--- src/rtl/uart_tx_pkg.sv ---
// Shared UART definitions: FSM state codes and parity sense.
package uart_tx_pkg;
  localparam logic [2:0] ST_IDLE   = 3'd0;
  localparam logic [2:0] ST_START  = 3'd1;
  localparam logic [2:0] ST_DATA   = 3'd2;
  localparam logic [2:0] ST_PARITY = 3'd3;
  localparam logic [2:0] ST_STOP   = 3'd4;
  localparam logic PAR_ODD = 1'b1;
endpackage

--- src/rtl/baud_gen.sv ---
// Oversampled baud tick: one-cycle pulse every CLK_FREQ/(BAUD_RATE*OVERSAMPLING) clocks.
module baud_gen #(
  parameter int CLK_FREQ     = 50_000_000,
  parameter int BAUD_RATE    = 115200,
  parameter int OVERSAMPLING = 16
) (
  input  logic clk,
  input  logic rst,
  output logic tick
);
  localparam int RAW = CLK_FREQ / (BAUD_RATE * OVERSAMPLING);
  localparam int DIV = (RAW < 1) ? 1 : RAW;
  localparam int CW  = (DIV > 1) ? $clog2(DIV) : 1;

  logic [CW-1:0] cnt;

  assign tick = (cnt == CW'(DIV - 1));

  always_ff @(posedge clk) begin
    if (rst || tick) cnt <= '0;
    else cnt <= cnt + 1'b1;
  end
endmodule

--- src/rtl/uart_tx_ser.sv ---
// Frame serialiser: FSM, tick and bit counters, shift register, registered line.
import uart_tx_pkg::*;

module uart_tx_ser #(
  parameter int WORD_WIDTH   = 8,
  parameter int OVERSAMPLING = 16
) (
  input  logic                  clk,
  input  logic                  rst,
  input  logic                  tick,
  input  logic                  load,
  input  logic [WORD_WIDTH-1:0] data,
  input  logic                  par_en,
  output logic                  done,
  output logic                  active,
  output logic                  dout
);
  localparam int TW = $clog2(OVERSAMPLING);
  localparam int BW = $clog2(WORD_WIDTH);

  logic [2:0]            state;
  logic [TW-1:0]         tcnt;
  logic [BW-1:0]         bcnt;
  logic [WORD_WIDTH-1:0] shreg;
  logic                  par_en_q;
  logic                  par_bit;
  logic                  dout_q;
  logic                  last;

  assign last   = tick & (tcnt == TW'(OVERSAMPLING - 1));
  assign active = (state != ST_IDLE);
  assign done   = (state == ST_STOP) & last;
  assign dout   = dout_q;

  always_ff @(posedge clk) begin
    if (rst) begin
      state    <= ST_IDLE;
      tcnt     <= '0;
      bcnt     <= '0;
      shreg    <= '0;
      par_en_q <= 1'b0;
      par_bit  <= 1'b0;
      dout_q   <= 1'b1;
    end else if (load) begin
      // load wins over the STOP-end tick so frames chain with no gap
      shreg    <= data;
      par_en_q <= par_en;
      par_bit  <= (^data) ^ PAR_ODD;
      state    <= ST_START;
      tcnt     <= '0;
      bcnt     <= '0;
      dout_q   <= 1'b0;
    end else if (last) begin
      tcnt <= '0;
      case (state)
        ST_START: begin
          state  <= ST_DATA;
          dout_q <= shreg[0];
        end
        ST_DATA: begin
          if (bcnt == BW'(WORD_WIDTH - 1)) begin
            bcnt   <= '0;
            state  <= par_en_q ? ST_PARITY : ST_STOP;
            dout_q <= par_en_q ? par_bit : 1'b1;
          end else begin
            bcnt   <= bcnt + 1'b1;
            shreg  <= shreg >> 1;
            dout_q <= shreg[1];
          end
        end
        ST_PARITY: begin
          state  <= ST_STOP;
          dout_q <= 1'b1;
        end
        default: begin
          state  <= ST_IDLE;
          dout_q <= 1'b1;
        end
      endcase
    end else if (tick && active) begin
      tcnt <= tcnt + 1'b1;
    end
  end
endmodule

--- src/rtl/uart_tx.sv ---
// UART transmitter top: one-entry holding buffer with valid/ready write port.
import uart_tx_pkg::*;

module uart_tx #(
  parameter int WORD_WIDTH   = 8,
  parameter int OVERSAMPLING = 16,
  parameter int BAUD_RATE    = 115200,
  parameter int CLK_FREQ     = 50_000_000
) (
  input  logic                  clk,
  input  logic                  rst,
  input  logic                  wr_valid,
  input  logic [WORD_WIDTH-1:0] wr_data,
  output logic                  wr_ready,
  input  logic                  parity_cfg,
  output logic                  dout,
  output logic                  busy
);
  logic                  tick;
  logic                  load;
  logic                  done;
  logic                  active;
  logic                  hold_full;
  logic [WORD_WIDTH-1:0] hold_data;

  baud_gen #(
    .CLK_FREQ     (CLK_FREQ),
    .BAUD_RATE    (BAUD_RATE),
    .OVERSAMPLING (OVERSAMPLING)
  ) u_baud (
    .clk  (clk),
    .rst  (rst),
    .tick (tick)
  );

  uart_tx_ser #(
    .WORD_WIDTH   (WORD_WIDTH),
    .OVERSAMPLING (OVERSAMPLING)
  ) u_ser (
    .clk    (clk),
    .rst    (rst),
    .tick   (tick),
    .load   (load),
    .data   (hold_data),
    .par_en (parity_cfg),
    .done   (done),
    .active (active),
    .dout   (dout)
  );

  // ready is the buffer flag itself: no path from wr_valid
  assign wr_ready = ~hold_full;
  assign load     = hold_full & (~active | done);
  assign busy     = active | hold_full;

  always_ff @(posedge clk) begin
    if (rst) begin
      hold_full <= 1'b0;
      hold_data <= '0;
    end else if (load) begin
      hold_full <= 1'b0;
    end else if (wr_valid && !hold_full) begin
      hold_full <= 1'b1;
      hold_data <= wr_data;
    end
  end
endmodule
--- config.mk ---
export PLATFORM = asap7
export DESIGN_NAME = uart_tx
export DESIGN_NICKNAME = d
export VERILOG_FILES = /design/src/rtl/uart_tx_pkg.sv /design/src/rtl/baud_gen.sv /design/src/rtl/uart_tx_ser.sv /design/src/rtl/uart_tx.sv
export SDC_FILE = /design/constraint.sdc
export NUM_CORES = 1
export LEC_CHECK = 0
export BUFFER_PORTS_ARGS = -buffer_cell BUFx2_ASAP7_75t_R
export CORE_ASPECT_RATIO = 0.5
export CORE_MARGIN = 0.5
export CORE_UTILIZATION = 52
export CORNER = BC
export CTS_CLUSTER_DIAMETER = 8
export CTS_CLUSTER_SIZE = 14
export DETAILED_ROUTE_END_ITERATION = 10
export GPL_TIMING_DRIVEN = 0
export PLACE_DENSITY = 0.79
export SETUP_SLACK_MARGIN = 50.0
export SYNTH_ARGS = -nofsm -noshare
export SYNTH_HDL_FRONTEND = slang
export SYNTH_SLANG_ARGS = --single-unit
--- constraint.sdc ---
# times in ps, capacitances in fF
create_clock -name clk -period 300 [get_ports clk]
set_input_delay 75 -clock clk [delete_from_list [all_inputs] [get_ports clk]]
set_output_delay 75 -clock clk [all_outputs]
set_load 1 [all_outputs]
# Word-level counts from Yosys, hierarchy flattened
# Cells that the tools add are included.
word_totals:
  regBits: 35
  input_bits: 12
  output_inout_bits: 3
  word_cells: 63
op_classes:
  addsub: 3
  eq_ne: 10
  n_mux: 15
  bitwise: 9
  reduce_logical: 15
op_table:
  columns: ["cell", "n"]
  rows:
  - ["2-to-1 mux 8 bit", 4]
  - ["2-to-1 mux 3 bit", 3]
  - ["case mux 3 bit (3 select lines)", 1]
  - ["AND reduction 2 bit", 4]
  - ["XOR reduction 8 bit", 1]
  - ["== test 3 x 2 -> 1 bit, second input constant", 2]
  - ["== test 3 bit, second input constant", 2]
  - ["2-to-1 mux 1 bit", 6]
  - ["adder 5 x 1 -> 5 bit, second input constant", 1]
  - ["== test 5 bit, second input constant", 1]
  - ["adder 4 x 1 -> 4 bit, second input constant", 1]
  - ["== test 4 bit, second input constant", 1]
  - ["NOT 1 bit", 4]
  - ["nonzero test 2 bit", 2]
  - ["adder 3 x 1 -> 3 bit, second input constant", 1]
  - ["AND 1 bit", 3]
  - ["== test 3 x 1 -> 1 bit, second input constant", 1]
  - ["!= test 3 x 2 -> 1 bit, second input constant", 1]
  - ["AND reduction 3 bit", 1]
  - ["nonzero test 3 bit", 1]
  - ["OR reduction 3 bit", 1]
  - ["logical AND 1 bit", 2]
  - ["!= test 2 x 1 -> 1 bit, second input constant", 1]
  - ["!= test 2 bit, second input constant", 1]
  - ["other kinds (5)", 6]

# Logic depth before layout (Yosys ltp)
# Gate-level depths: netlist of the first run.
depth:
  word_depth: 7
  ltp_mapped: 8
  ltp_nobuf: 5

# Hierarchy
# From an unflattened synthesis of the first run, not the netlist that was laid out.
unflattened:
  hier_cells: 204
  area_unflattened_um2: 26.813
modules_own_cells:
  columns: ["mod", "instances", "cells_per_inst", "area_per_inst_um2", "seq_area_each_um2"]
  rows:
  - ["uart_tx_ser", 1, 118, 16.140, 6.124]
  - ["uart_tx", 1, 53, 6.692, 2.624]
  - ["baud_gen", 1, 33, 3.980, 1.458]

# Worst setup path before layout of the first run
# No wires, ideal clock.
synth_timing:
  kind: "flip-flop to flip-flop"
  startpoint: "register u_ser.tcnt[0]"
  endpoint: "register u_ser.shreg[0]"
  setup_ps: 15.1
  arrival_ps: 192.2
  required_ps: 284.9
  setup_slack_ps: 92.8
  stages_incl_launch_ff: 9
  n_path_buf: 3
  synth_period_minus_slack_ps: 207.2
  path_cell_list: "DFFHQNx1 OR4x1 OR5x1 BUFx3 AO21x1 BUFx6f BUFx12f OAI22x1 OA21x2"
synth_via:
  elab_chain_cells: 7
  elab_cells_between_ends: 10
  classes_between: "eq/ne (2); mux (1); bitwise (4); reduce/logical (3)"
synth_rtl:
  columns: ["item", "line_no", "rtl"]
  rows:
  - ["start: declaration", "uart_tx_ser.sv:22", "logic [TW-1:0] tcnt;"]
  - ["start signal: assignment", "uart_tx_ser.sv:81", "tcnt <= tcnt + 1'b1;"]
  - ["== test 4 bit (*)", "uart_tx_ser.sv:30", "assign last = tick & (tcnt == TW'(OVERSAMPLING - 1));"]
  - ["AND 1 bit (*)", "uart_tx_ser.sv:30", null]
  - ["AND 1 bit", "uart_tx_ser.sv:32", "assign done = (state == ST_STOP) & last;"]
  - ["OR 1 bit", "uart_tx.sv:53", "assign load = hold_full & (~active | done);"]
  - ["AND 1 bit", "uart_tx.sv:53", null]
  - ["!= test 2 bit (no line) / nonzero test 2 bit (equally long branches)", null, null]
  - ["AND reduction 3 bit (no line)", null, null]
  - ["end signal: assignment", "uart_tx_ser.sv:46", "shreg <= data;"]
  - ["end signal: assignment", "uart_tx_ser.sv:67", "shreg <= shreg >> 1;"]
  - ["end: declaration", "uart_tx_ser.sv:24", "logic [WORD_WIDTH-1:0] shreg;"]
# Every way passes the cells marked *; elsewhere a longest branch is shown, timed or not.
# A chain may end at the register's enable or synchronous reset.

# Final worst setup path of the first run
layout_timing:
  startpoint: "register u_ser.state[1]"
  endpoint: "output port busy"
layout_via:
  elab_chain_cells: 2
layout_rtl:
  columns: ["item", "line_no", "rtl"]
  rows:
  - ["start: declaration", "uart_tx_ser.sv:21", "logic [2:0] state;"]
  - ["start signal: assignment", "uart_tx_ser.sv:63", "state <= par_en_q ? ST_PARITY : ST_STOP;"]
  - ["nonzero test 3 bit", "uart_tx_ser.sv:31", "assign active = (state != ST_IDLE);"]
  - ["OR 1 bit", "uart_tx.sv:54", "assign busy = active | hold_full;"]
  - ["end: declaration", "uart_tx.sv:17", "output logic busy"]
# Every way passes these cells.

==> reports/metrics.csv, run 1 <==
stage;metric;value;unit
grt;vias in the first global route;1633;
die;die span in y;5.92;um
layout;antenna diode count;0;
critical_path;CP most frequent cell;BUFx2;
yosys;Yosys top cell area share;40.5;%
die;chip width;10.8;um
place;Post-DP HPWL;292;um
sta;Final Max Slew Viols;0;
die;row cnt;18;
clock_network;largest buffer count on any clock path;2;
grt;global route total overflow;0;
clock_network;CTS clock-pin slew for the worst setup and hold paths;24;ps
clock_network;Post-CTS Setup Inserts;0;
route;final WL;386;um
critical_path;Top delay family on crit path;flip-flops;
status;outcome;finished, final reports clean;
sta;unrepaired setup endpoints after global routing;no;
route;Avg WL per Cell;1.63;um
critical_path;Setup crit start;u_ser.state[1];
critical_path;critical path type;register to output port;
place;GPL Wtd Cong;0.517;
power;Static Leak;17.1;nW
route;DR pass1 iterations;4;
route;antenna viol nets, final;0;
yosys;most numerous cell in the Yosys netlist;DFFHQNx1;
yosys;Synth Area per Inst;0.140;um2
yosys;ys flop type;DFFHQNx1;
min_path;Hold Path Class;register to register;
yosys;Syn Nets;192;
yosys;sequential-to-total area share from yosys stat;40.5;%
route;vias;1648;
critical_path;CP max FO;9;
sta;TNS Setup;0;ps
route;Initial DRC Count;49;
run;Max-cap violations;0;
sta;final worst clock skew;2.87;ps
sta;Final Critical Period;221;ps
route;Vias/cell;6.95;
yosys;synthesized cell area;25.2;um2
grt;largest net degree at the start of global routing;11;
layout;fillers;235;
route;M3 WL post-DR;197;um
sta;fin crit share;73.5;%
critical_path;worst path arrival time;146;ps
yosys;FF+latch count, synth;35;
clock_network;clk sink count;35;
clock_network;TritonCTS Buffers;5;
critical_path;r2r startpoint;u_ser.tcnt[0];
die;I/O pin cnt;15;
sta;Rel. slew slack;82.5;%
min_path;Worst Min Path Start;u_ser.shreg[7];
yosys;Synth cell types;30;
route;length of routed M4 wiring;23;um
die;DIE AREA;64.2;um2
critical_path;crit-path max cell delay;38;ps
route;M2 wire length;156;um
critical_path;crit path cell chain;BUFx2, AND3x1, NAND2x1, BUFx2;
die;Starting Density;53.0;%
critical_path;WP buf/inv;2;
yosys;yosys warns;1;
clock_network;latest clock arrival within the worst-skew pair;38;ps
yosys;Synth top cells by count;DFFHQNx1 (35), NAND2x1 (16), OR3x1 (15);
yosys;Synth Instances;180;
grt;GRT Total Usage;8.24;%
sta;fmax;4.53;GHz
route;drc violations;0;
layout;share of layout cells above drive strength 1;36.8;%
sta;Worst Tran Pin Value;56.1;ps
die;core footprint;47.5;um2
critical_path;endpoint type of the worst setup path;output port;
layout;synth-to-layout area growth;10.6;%
layout;Final nets;212;
clock_network;CTS tree;done;
critical_path;Worst Path Required;225;ps
critical_path;crit path max-delay cell type;DFFHQNx1;
clock_network;Hold-fix buffers, CTS;0;
clock_network;PostCTS Resize Cnt;0;
layout;Util after Layout;58.7;%
clock_network;H-tree Lvls;2;
yosys;cell taking the most area after synthesis;DFFHQNx1;
critical_path;CP Launch Type;register;
clock_network;CTS Root Cell;BUFx2;
yosys;Post-synth ARST share;0;%
place;count of input and output buffers;13;
power;maximum vdd drop;3.00;mV
sta;final hold vios;0;
sta;# setup viols final;0;
power;pwr dens;13100;mW/mm2
grt;first-pass GRT wire length;676;um
yosys;Synth area leaders;DFFHQNx1 (41%), OA211x2 (6.0%), NAND2x1 (5.6%);
## per-layer routing
| layer | vias to the layer above | global-route usage, % | share of wire (%) |
|---|---|---|---|
| M2 | 885 | 17.0 | 40 |
| M7 | - | 0 | 0 |
| M1 | 674 | - | - |
| M6 | 0 | 0 | 0 |
| M5 | 0 | 2.43 | 2.3 |
| M3 | 70 | 18.1 | 51 |
| M4 | 19 | 2.52 | 6.0 |
## cells by family (layout without fill, tap and decap cells)
logic type             count (synthesis)  after routing  synth area share (%)
XOR/XNOR                              12             12                  7.64
AND/OR/NAND/NOR                       67             67                  24.4
flip-flops                            35             35                  40.5
AO/OA/AOI/OAI                         45             45                  21.6
buffers and inverters                 21             42                  5.84
## final timing paths
| check | end | slack [ps] | cells after the start |
|---|---|---|---|
| max reg2reg | u_ser.shreg[0] | 82 | 8 |
| min | u_ser.shreg[7] | 45 | 2 |
| max | busy | 79 | 4 |
| min reg2reg | u_ser.shreg[7] | 45 | 2 |
## cell usage in the layout, fill, tap and decap left out, drive strengths merged, types with 4 or more instances in the layout
cell type	count
OR3	15
INV	12
OA21	8
XOR2	4
NAND2	16
BUF	30
NOR2	10
XNOR2	8
DFFHQN	35
AND3	11
AOI21	6
OA211	13
AOI211	4
OR2	4
## area by class of cell
| class | count | area [um2] | area share [%] |
|---|---|---|---|
| Timing Repair Buffer | 13 | 0.948 | 3.40 |
| Sequential cell | 35 | 10.2 | 36.6 |
| Tap cell | 36 | 1.05 | 3.77 |
| Inverter | 12 | 0.525 | 1.88 |
| Multi-Input combinational cell | 124 | 13.5 | 48.5 |
| Clock buffer | 8 | 0.671 | 2.41 |
| Buffer | 9 | 0.948 | 3.40 |
## per-stage QoR
step / area (um2) / hold slack [ps] / setup WS [ps] / power [mW] / std cells
2_1_floorplan: 25.2 / 43.1 / 92.8 / 0.261 / 180
3_5_place_dp: 27.2 / 44.7 / 83.6 / 0.271 / 229
4_1_cts: 27.9 / 45.3 / 79.9 / 0.366 / 237
3_3_place_gp: 27.2 / 44.0 / 83.8 / 0.270 / 229
6_report: 27.9 / 45.1 / 79.4 / 0.365 / 237
5_1_grt: 27.9 / 47.2 / 73.6 / 0.375 / 237
## state kept, by name, indices dropped and copies added, names as in the netlist
register,count
u_ser.dout,1
hold_full,1
u_ser.state,3
u_ser.tcnt,4
u_baud.cnt,5
u_ser.par_en_q,1
u_ser.bcnt,3
u_ser.shreg,8
hold_data,8
u_ser.par_bit,1
## report_power, final
part           internal [mW]  total, mW  switching, mW
clock                 0.0426      0.102         0.0591
combinational         0.0392     0.0667         0.0275
sequential             0.187      0.197         0.0101
total                  0.269      0.365         0.0968
## worst register-to-register path: stages, from the launching register on
cell	delay, ps
DFFHQNx1	48
OR4x1	28
OR5x1	33
BUFx3	18
AO21x1	20
BUFx6f	17
BUFx12f	17
OAI22x1	10
OA21x2	19
Note: power is estimated with default switching activity, not from simulation.
==> run 2: changes to the inputs <==
Settings changed: ABC_AREA set to 1.
Clock period 300 ps to 223 ps, I/O delays scaled along.
==> reports/metrics.csv, run 2 <==
stage;metric;value;unit
die;Starting Density;55.5;%
layout;synth-to-layout area growth;31.9;%
critical_path;critical path type;register to output port;
route;M3 WL post-DR;257;um
critical_path;R2R setup slack;38;ps
critical_path;worst reg-to-reg path cell count;9;
critical_path;WP buf/inv;2;
clock_network;CTS tree;done;
clock_network;TritonCTS Buffers;5;
min_path;Worst Min Path Start;parity_cfg;
power;pwr dens;18000;mW/mm2
route;vias;2000;
die;I/O pin cnt;15;
critical_path;r2r startpoint;u_ser.state[1];
sta;Final Critical Period;194;ps
min_path;Hold Path Class;primary input to register;
place;placed cell areas;30.0;um2
layout;most frequent cells in the layout;BUFx3 (40), DFFHQNx1 (30), NAND2x1 (21), BUFx2 (20), AOI21x1 (19);
layout;Final nets;286;
sta;TNS Setup;0;ps
sta;fmax;5.15;GHz
layout;Util after Layout;73.2;%
sta;Worst Tran Pin Value;54.9;ps
clock_network;clk sink count;35;
route;DR pass1 iterations;2;
place;GPL Wtd Cong;0.580;
run;Max-cap violations;0;
route;final WL;494;um
grt;GRT Total Usage;9.79;%
critical_path;worst path arrival time;138;ps
critical_path;crit-path max cell delay;52;ps
layout;commonest non-fill, non-tap cell in the layout;BUFx3;
route;Initial DRC Count;22;
sta;Final Max Slew Viols;0;
grt;largest net degree at the start of global routing;13;
critical_path;Crit Reg-Reg Endpoint;u_ser.shreg[7];
yosys;cell taking the most area after synthesis;DFFHQNx1;
layout;share of layout cells above drive strength 1;50.9;%
yosys;synthesized cell area;27.7;um2
layout;cell area after layout;36.5;um2
critical_path;endpoint type of the worst setup path;output port;
clock_network;largest buffer count on any clock path;2;
layout;antenna diode count;0;
route;Avg WL per Cell;1.59;um
yosys;Synth Area per Inst;0.132;um2
critical_path;Top delay family on crit path;flip-flops;
yosys;sequential-to-total area share from yosys stat;36.9;%
die;die span in y;6.16;um
yosys;ys flop type;DFFHQNx1;
power;Static Leak;26.5;nW
sta;unrepaired setup endpoints after global routing;yes;
clock_network;Hold-fix buffers, CTS;0;
critical_path;CP Launch Type;register;
critical_path;crit path max-delay cell type;DFFHQNx2;
power;maximum vdd drop;9.19;mV
die;chip width;11.3;um
yosys;Post-synth ARST share;0;%
yosys;Synth top cells by count;DFFHQNx1 (35), NAND2x1 (24), INVx1 (23);
clock_network;H-tree Lvls;2;
place;Post-DP HPWL;326;um
yosys;Yosys top cell area share;36.9;%
yosys;Syn Nets;222;
route;length of routed M4 wiring;20;um
grt;global route total overflow;0;
critical_path;crit path cell chain;INVx3, OR4x1, BUFx3;
die;core footprint;49.9;um2
route;Vias/cell;6.43;
sta;Rel. slew slack;82.9;%
route;M2 wire length;199;um
critical_path;Worst Path Required;167;ps
clock_network;latest clock arrival within the worst-skew pair;40;ps
yosys;FF+latch count, synth;35;
place;count of input and output buffers;13;
min_path;Min-Delay Endpoint;u_ser.par_en_q;
sta;fin crit share;87.0;%
clock_network;CTS clock-pin slew for the worst setup and hold paths;28;ps
sta;final hold vios;0;
layout;fillers;209;
yosys;yosys warns;1;
grt;first-pass GRT wire length;827;um
die;DIE AREA;69.7;um2
die;row cnt;18;
route;antenna viol nets, final;0;
yosys;Synth area leaders;DFFHQNx1 (37%), AOI21x1 (8.0%), NAND2x1 (7.6%);
status;outcome;finished, final reports clean;
sta;# setup viols final;0;
route;Top Layer Used;M5;
critical_path;CP max FO;4;
sta;final worst clock skew;3.93;ps
clock_network;CTS Root Cell;BUFx2;
yosys;most numerous cell in the Yosys netlist;DFFHQNx1;
yosys;Synth Instances;210;
yosys;Synth cell types;27;
grt;vias in the first global route;1898;
min_path;Hold Path Stages;2;
layout;biggest regs;hold_data (8), u_ser.shreg (8), u_baud.cnt (5);
route;drc violations;0;
[run 2: what timing repair did]
action	CTS	global route
cloned	0	0
pin swaps	14	5
setup buffers	33	11
setup endpoints to repair	23	24
resized for setup	28	7
[run 2: final cells by class]
type	count	area [um2]	share of cell area, %
timing repair buffer	57	5.21	14.3
tap	36	1.05	2.88
multi-input combinational	140	16.5	45.2
sequential	35	10.3	28.2
buffer	5	0.379	1.04
clock buffer	8	1.47	4.04
inverter	30	1.62	4.43
[run 2: where the power goes]
part           switching [mW]  leakage, nW  internal, mW
clock                  0.0885         1.36         0.179
sequential             0.0127         5.89         0.252
combinational          0.0554         19.2        0.0672
[run 2: worst reg2reg max path, stage by stage (launching register included)]
cell and delay, ps:
DFFHQNx2 52, INVx3 10, BUFx3 16, NAND3x2 11
NOR2x2 14, NAND3x2 17, OAI21x1 18, BUFx3 18
NOR2x1 6, OA21x2 15
[run 2: cell families (layout without fill, tap and decap cells)]
group / Yosys count / count (layout) / synth area share, %
AOI/OAI and AO/OA: 52 / 52 / 21.5
xor gates and xnor gates: 11 / 11 / 6.38
buffers and inverters: 35 / 100 / 6.59
DFF: 35 / 35 / 36.9
and+or+nand+nor: 77 / 77 / 28.6
[run 2: routing by layer]
| layer | track usage [%] | vias up |
|---|---|---|
| M3 | 21.2 | 63 |
| M2 | 20.5 | 1104 |
| M5 | 3.05 | 0 |
| M6 | 0 | 0 |
| M4 | 2.91 | 25 |
| M7 | 0 | - |
| M1 | - | 808 |
[run 2: metrics by stage]
step	power [mW]	hold WS, ps	setup WS (ps)	cells
after CTS	0.650	27.4	31.1	300
after floorplan	0.354	35.1	17.8	210
final	0.655	28.5	29.0	311
after global routing	0.670	25.4	24.8	311
after global placement	0.367	36.0	5.47	259
after detailed placement	0.368	36.8	2.35	259
[run 2: worst max-delay path by stage]
stage	slack [ps]	start	endpoint	cells past startpoint
after detailed placement	2	u_baud.cnt[3]	u_ser.tcnt[3]	8
after global routing	25	u_ser.state[1]	busy	3
after CTS	31	u_ser.state[1]	busy	3
final	29	u_ser.state[1]	busy	3
after global placement	5	u_baud.cnt[2]	u_ser.tcnt[3]	7
after floorplan	18	u_baud.cnt[3]	u_ser.tcnt[3]	8
==> run 3: changes to the inputs <==
Settings changed: SYNTH_HIERARCHICAL set to 1, SYNTH_MINIMUM_KEEP_SIZE set to 0.
==> reports/metrics.csv, run 3 <==
stage;metric;value;unit
sta;fin crit share;109;%
layout;commonest non-fill, non-tap cell in the layout;AOI21x1;
die;die span in y;6.59;um
sta;Final Critical Period;243;ps
route;vias;2116;
layout;Multi-input gate area;19.1;um2
power;Static Leak;28.7;nW
min_path;Hold Path Class;primary input to register;
status;failing checks;negative setup slack;
yosys;Synth area leaders;DFFHQNx1 (31%), AOI21x1 (13%), NOR2x1 (7.0%);
critical_path;CP max FO;3;
clock_network;CTS tree;done;
status;outcome;finished, violations left;
critical_path;endpoint type of the worst setup path;register;
clock_network;largest buffer count on any clock path;2;
yosys;area fraction in compound gates after synthesis;22.0;%
clock_network;TritonCTS Buffers;5;
sta;unrepaired setup endpoints after global routing;yes;
yosys;Synth top cells by count;AOI21x1 (37), INVx1 (36), DFFHQNx1 (35);
yosys;Post-synth ARST share;0;%
power;total power;0.590;mW
yosys;Syn Nets;266;
critical_path;crit path max-delay cell type;DFFHQNx1;
route;Avg WL per Cell;1.52;um
place;Post-DP HPWL;355;um
layout;FF/Latch Area;10.3;um2
yosys;most numerous cell in the Yosys netlist;AOI21x1;
min_path;Hold Path Stages;3;
layout;Util after Layout;68.1;%
place;placed cell areas;34.8;um2
die;chip width;12.2;um
yosys;Adder-Cell Fraction of Synth Area;0;%
critical_path;instance count on the critical path;16;
place;count of input and output buffers;13;
route;final WL;544;um
yosys;FF+latch count, synth;35;
layout;synth-to-layout area growth;25.6;%
yosys;Synth Area per Inst;0.128;um2
critical_path;WP buf/inv;6;
critical_path;worst reg-to-reg path cell count;16;
grt;largest net degree at the start of global routing;11;
layout;share of layout cells above drive strength 1;42.6;%
die;core footprint;60.1;um2
yosys;ys flop type;DFFHQNx1;
place;GPL Wtd Cong;0.527;
yosys;XOR/XNOR Fraction of Synth Area;6.41;%
critical_path;CP Launch Type;register;
critical_path;worst path arrival time;272;ps
grt;first-pass GRT wire length;924;um
critical_path;critical path type;register to register;
layout;most frequent cells in the layout;AOI21x1 (37), INVx1 (31), BUFx3 (31), DFFHQNx1 (31), NOR2x1 (22);
route;antenna viol nets, final;0;
sta;Rel. slew slack;80.9;%
layout;antenna diode count;0;
clock_network;Hold-fix buffers, CTS;0;
critical_path;Worst Path Required;253;ps
yosys;yosys warns;34;
grt;global route total overflow;0;
yosys;synthesized cell area;32.5;um2
grt;GRT Total Usage;9.04;%
clock_network;CTS Root Cell;BUFx4;
layout;Final nets;328;
sta;Hold Slack;28.5;ps
clock_network;clk sink count;35;
sta;final hold vios;0;
sta;Final Max Slew Viols;0;
critical_path;crit-path max cell delay;39;ps
yosys;Synth Instances;254;
yosys;Synth cell types;27;
yosys;cell taking the most area after synthesis;DFFHQNx1;
sta;Worst Tran Pin Value;61.0;ps
die;Starting Density;54.2;%
sta;final worst clock skew;1.80;ps
critical_path;Top delay family on crit path;simple AND/OR/NAND/NOR gates;
route;DR pass1 iterations;4;
clock_network;H-tree Lvls;2;
run;Max-cap violations;0;
critical_path;crit path cell chain;BUFx6f, NAND3x2, NOR2x1, INVx2, NOR2x2, INVx2, NOR2x2, AND3x1, INVx1, AOI21x1, BUFx3, NOR2x2, INVx3, NOR2x2, OAI21x1, AOI21x1;
sta;# setup viols final;20;
layout;cell area after layout;40.9;um2
place;Setup WS pre-CTS;-54.2;ps
yosys;sequential-to-total area share from yosys stat;31.4;%
power;maximum vdd drop;7.09;mV
die;I/O pin cnt;15;
layout;fillers;274;
yosys;Simple-Gate Fraction of Synth Area;28.4;%
sta;fmax;4.12;GHz
route;Initial DRC Count;59;
layout;biggest regs;hold_data (8), u_ser/shreg (8), u_baud/cnt (5);
yosys;main combinational cell family by area after synthesis;simple AND/OR/NAND/NOR gates;
yosys;Yosys top cell area share;31.4;%
grt;vias in the first global route;2092;
route;Vias/cell;5.93;
critical_path;CP most frequent cell;NOR2x2;
clock_network;latest clock arrival within the worst-skew pair;41;ps
sta;final worst slack;-19.5;ps
die;DIE AREA;80.4;um2
route;drc violations;0;
clock_network;CTS clock-pin slew for the worst setup and hold paths;16;ps
die;row cnt;20;
power;pwr dens;14400;mW/mm2
## run 3: worst paths after layout
| kind | from | slack [ps] | end |
|---|---|---|---|
| worst min register to register | u_ser/tcnt[3] | 42 | u_ser/tcnt[3] |
| worst min-delay path | wr_data[3] | 29 | hold_data[3] |
| worst max-delay path | u_baud/cnt[0] | -20 | u_ser/tcnt[1] |
| worst max register to register | u_baud/cnt[0] | -20 | u_ser/tcnt[1] |
## run 3: worst min-delay path, stage by stage
cell and delay [ps]:
BUFx2 11, NAND3x1 8, AOI21x1 7
## run 3: metrics by stage
stage / instances / TNS [ps]
after floorplan: 254 / -490
after global placement: 307 / -833
after detailed placement: 307 / -870
after CTS: 343 / -84.8
after global routing: 357 / -424
final: 357 / -239
## run 3: cell type report
class	instances	area share (%)
well taps	40	2.85
multi-input cells	163	46.7
clock buffers	8	2.00
inverters	45	5.56
repair buffers	55	13.1
plain buffers	11	4.67
flip-flops and latches	35	25.1
## run 3: kinds of logic after synthesis
kind of cell	count (synthesis)
AOI/OAI and AO/OA	66
and+or+nand+nor	84
buffers and inverters	56
xor gates and xnor gates	13
DFF	35
## run 3: power breakdown
| part | leakage [nW] | internal (mW) | switching, mW |
|---|---|---|---|
| Sequential | 5.87 | 0.250 | 0.00759 |
| Clock | 0.598 | 0.0809 | 0.0810 |
| Combinational | 22.2 | 0.0914 | 0.0790 |
| Total | 28.7 | 0.423 | 0.167 |
## run 3: routing by layer
| metal | track usage (%) | up-vias | wire [um] |
|---|---|---|---|
| M1 | - | 914 | - |
| M2 | 21.0 | 1105 | 227 |
| M3 | 18.6 | 80 | 275 |
| M4 | 2.14 | 17 | 30 |
| M5 | 2.30 | 0 | 10 |
| M6 | 0 | 0 | 0 |
| M7 | 0 | - | 0 |
## run 3: repair_timing
action                     CTS  global route
gates cloned                 1             0
setup buffers               27            14
gates resized for setup     24            13
setup endpoints to repair   23            23
pin swaps                   12             4
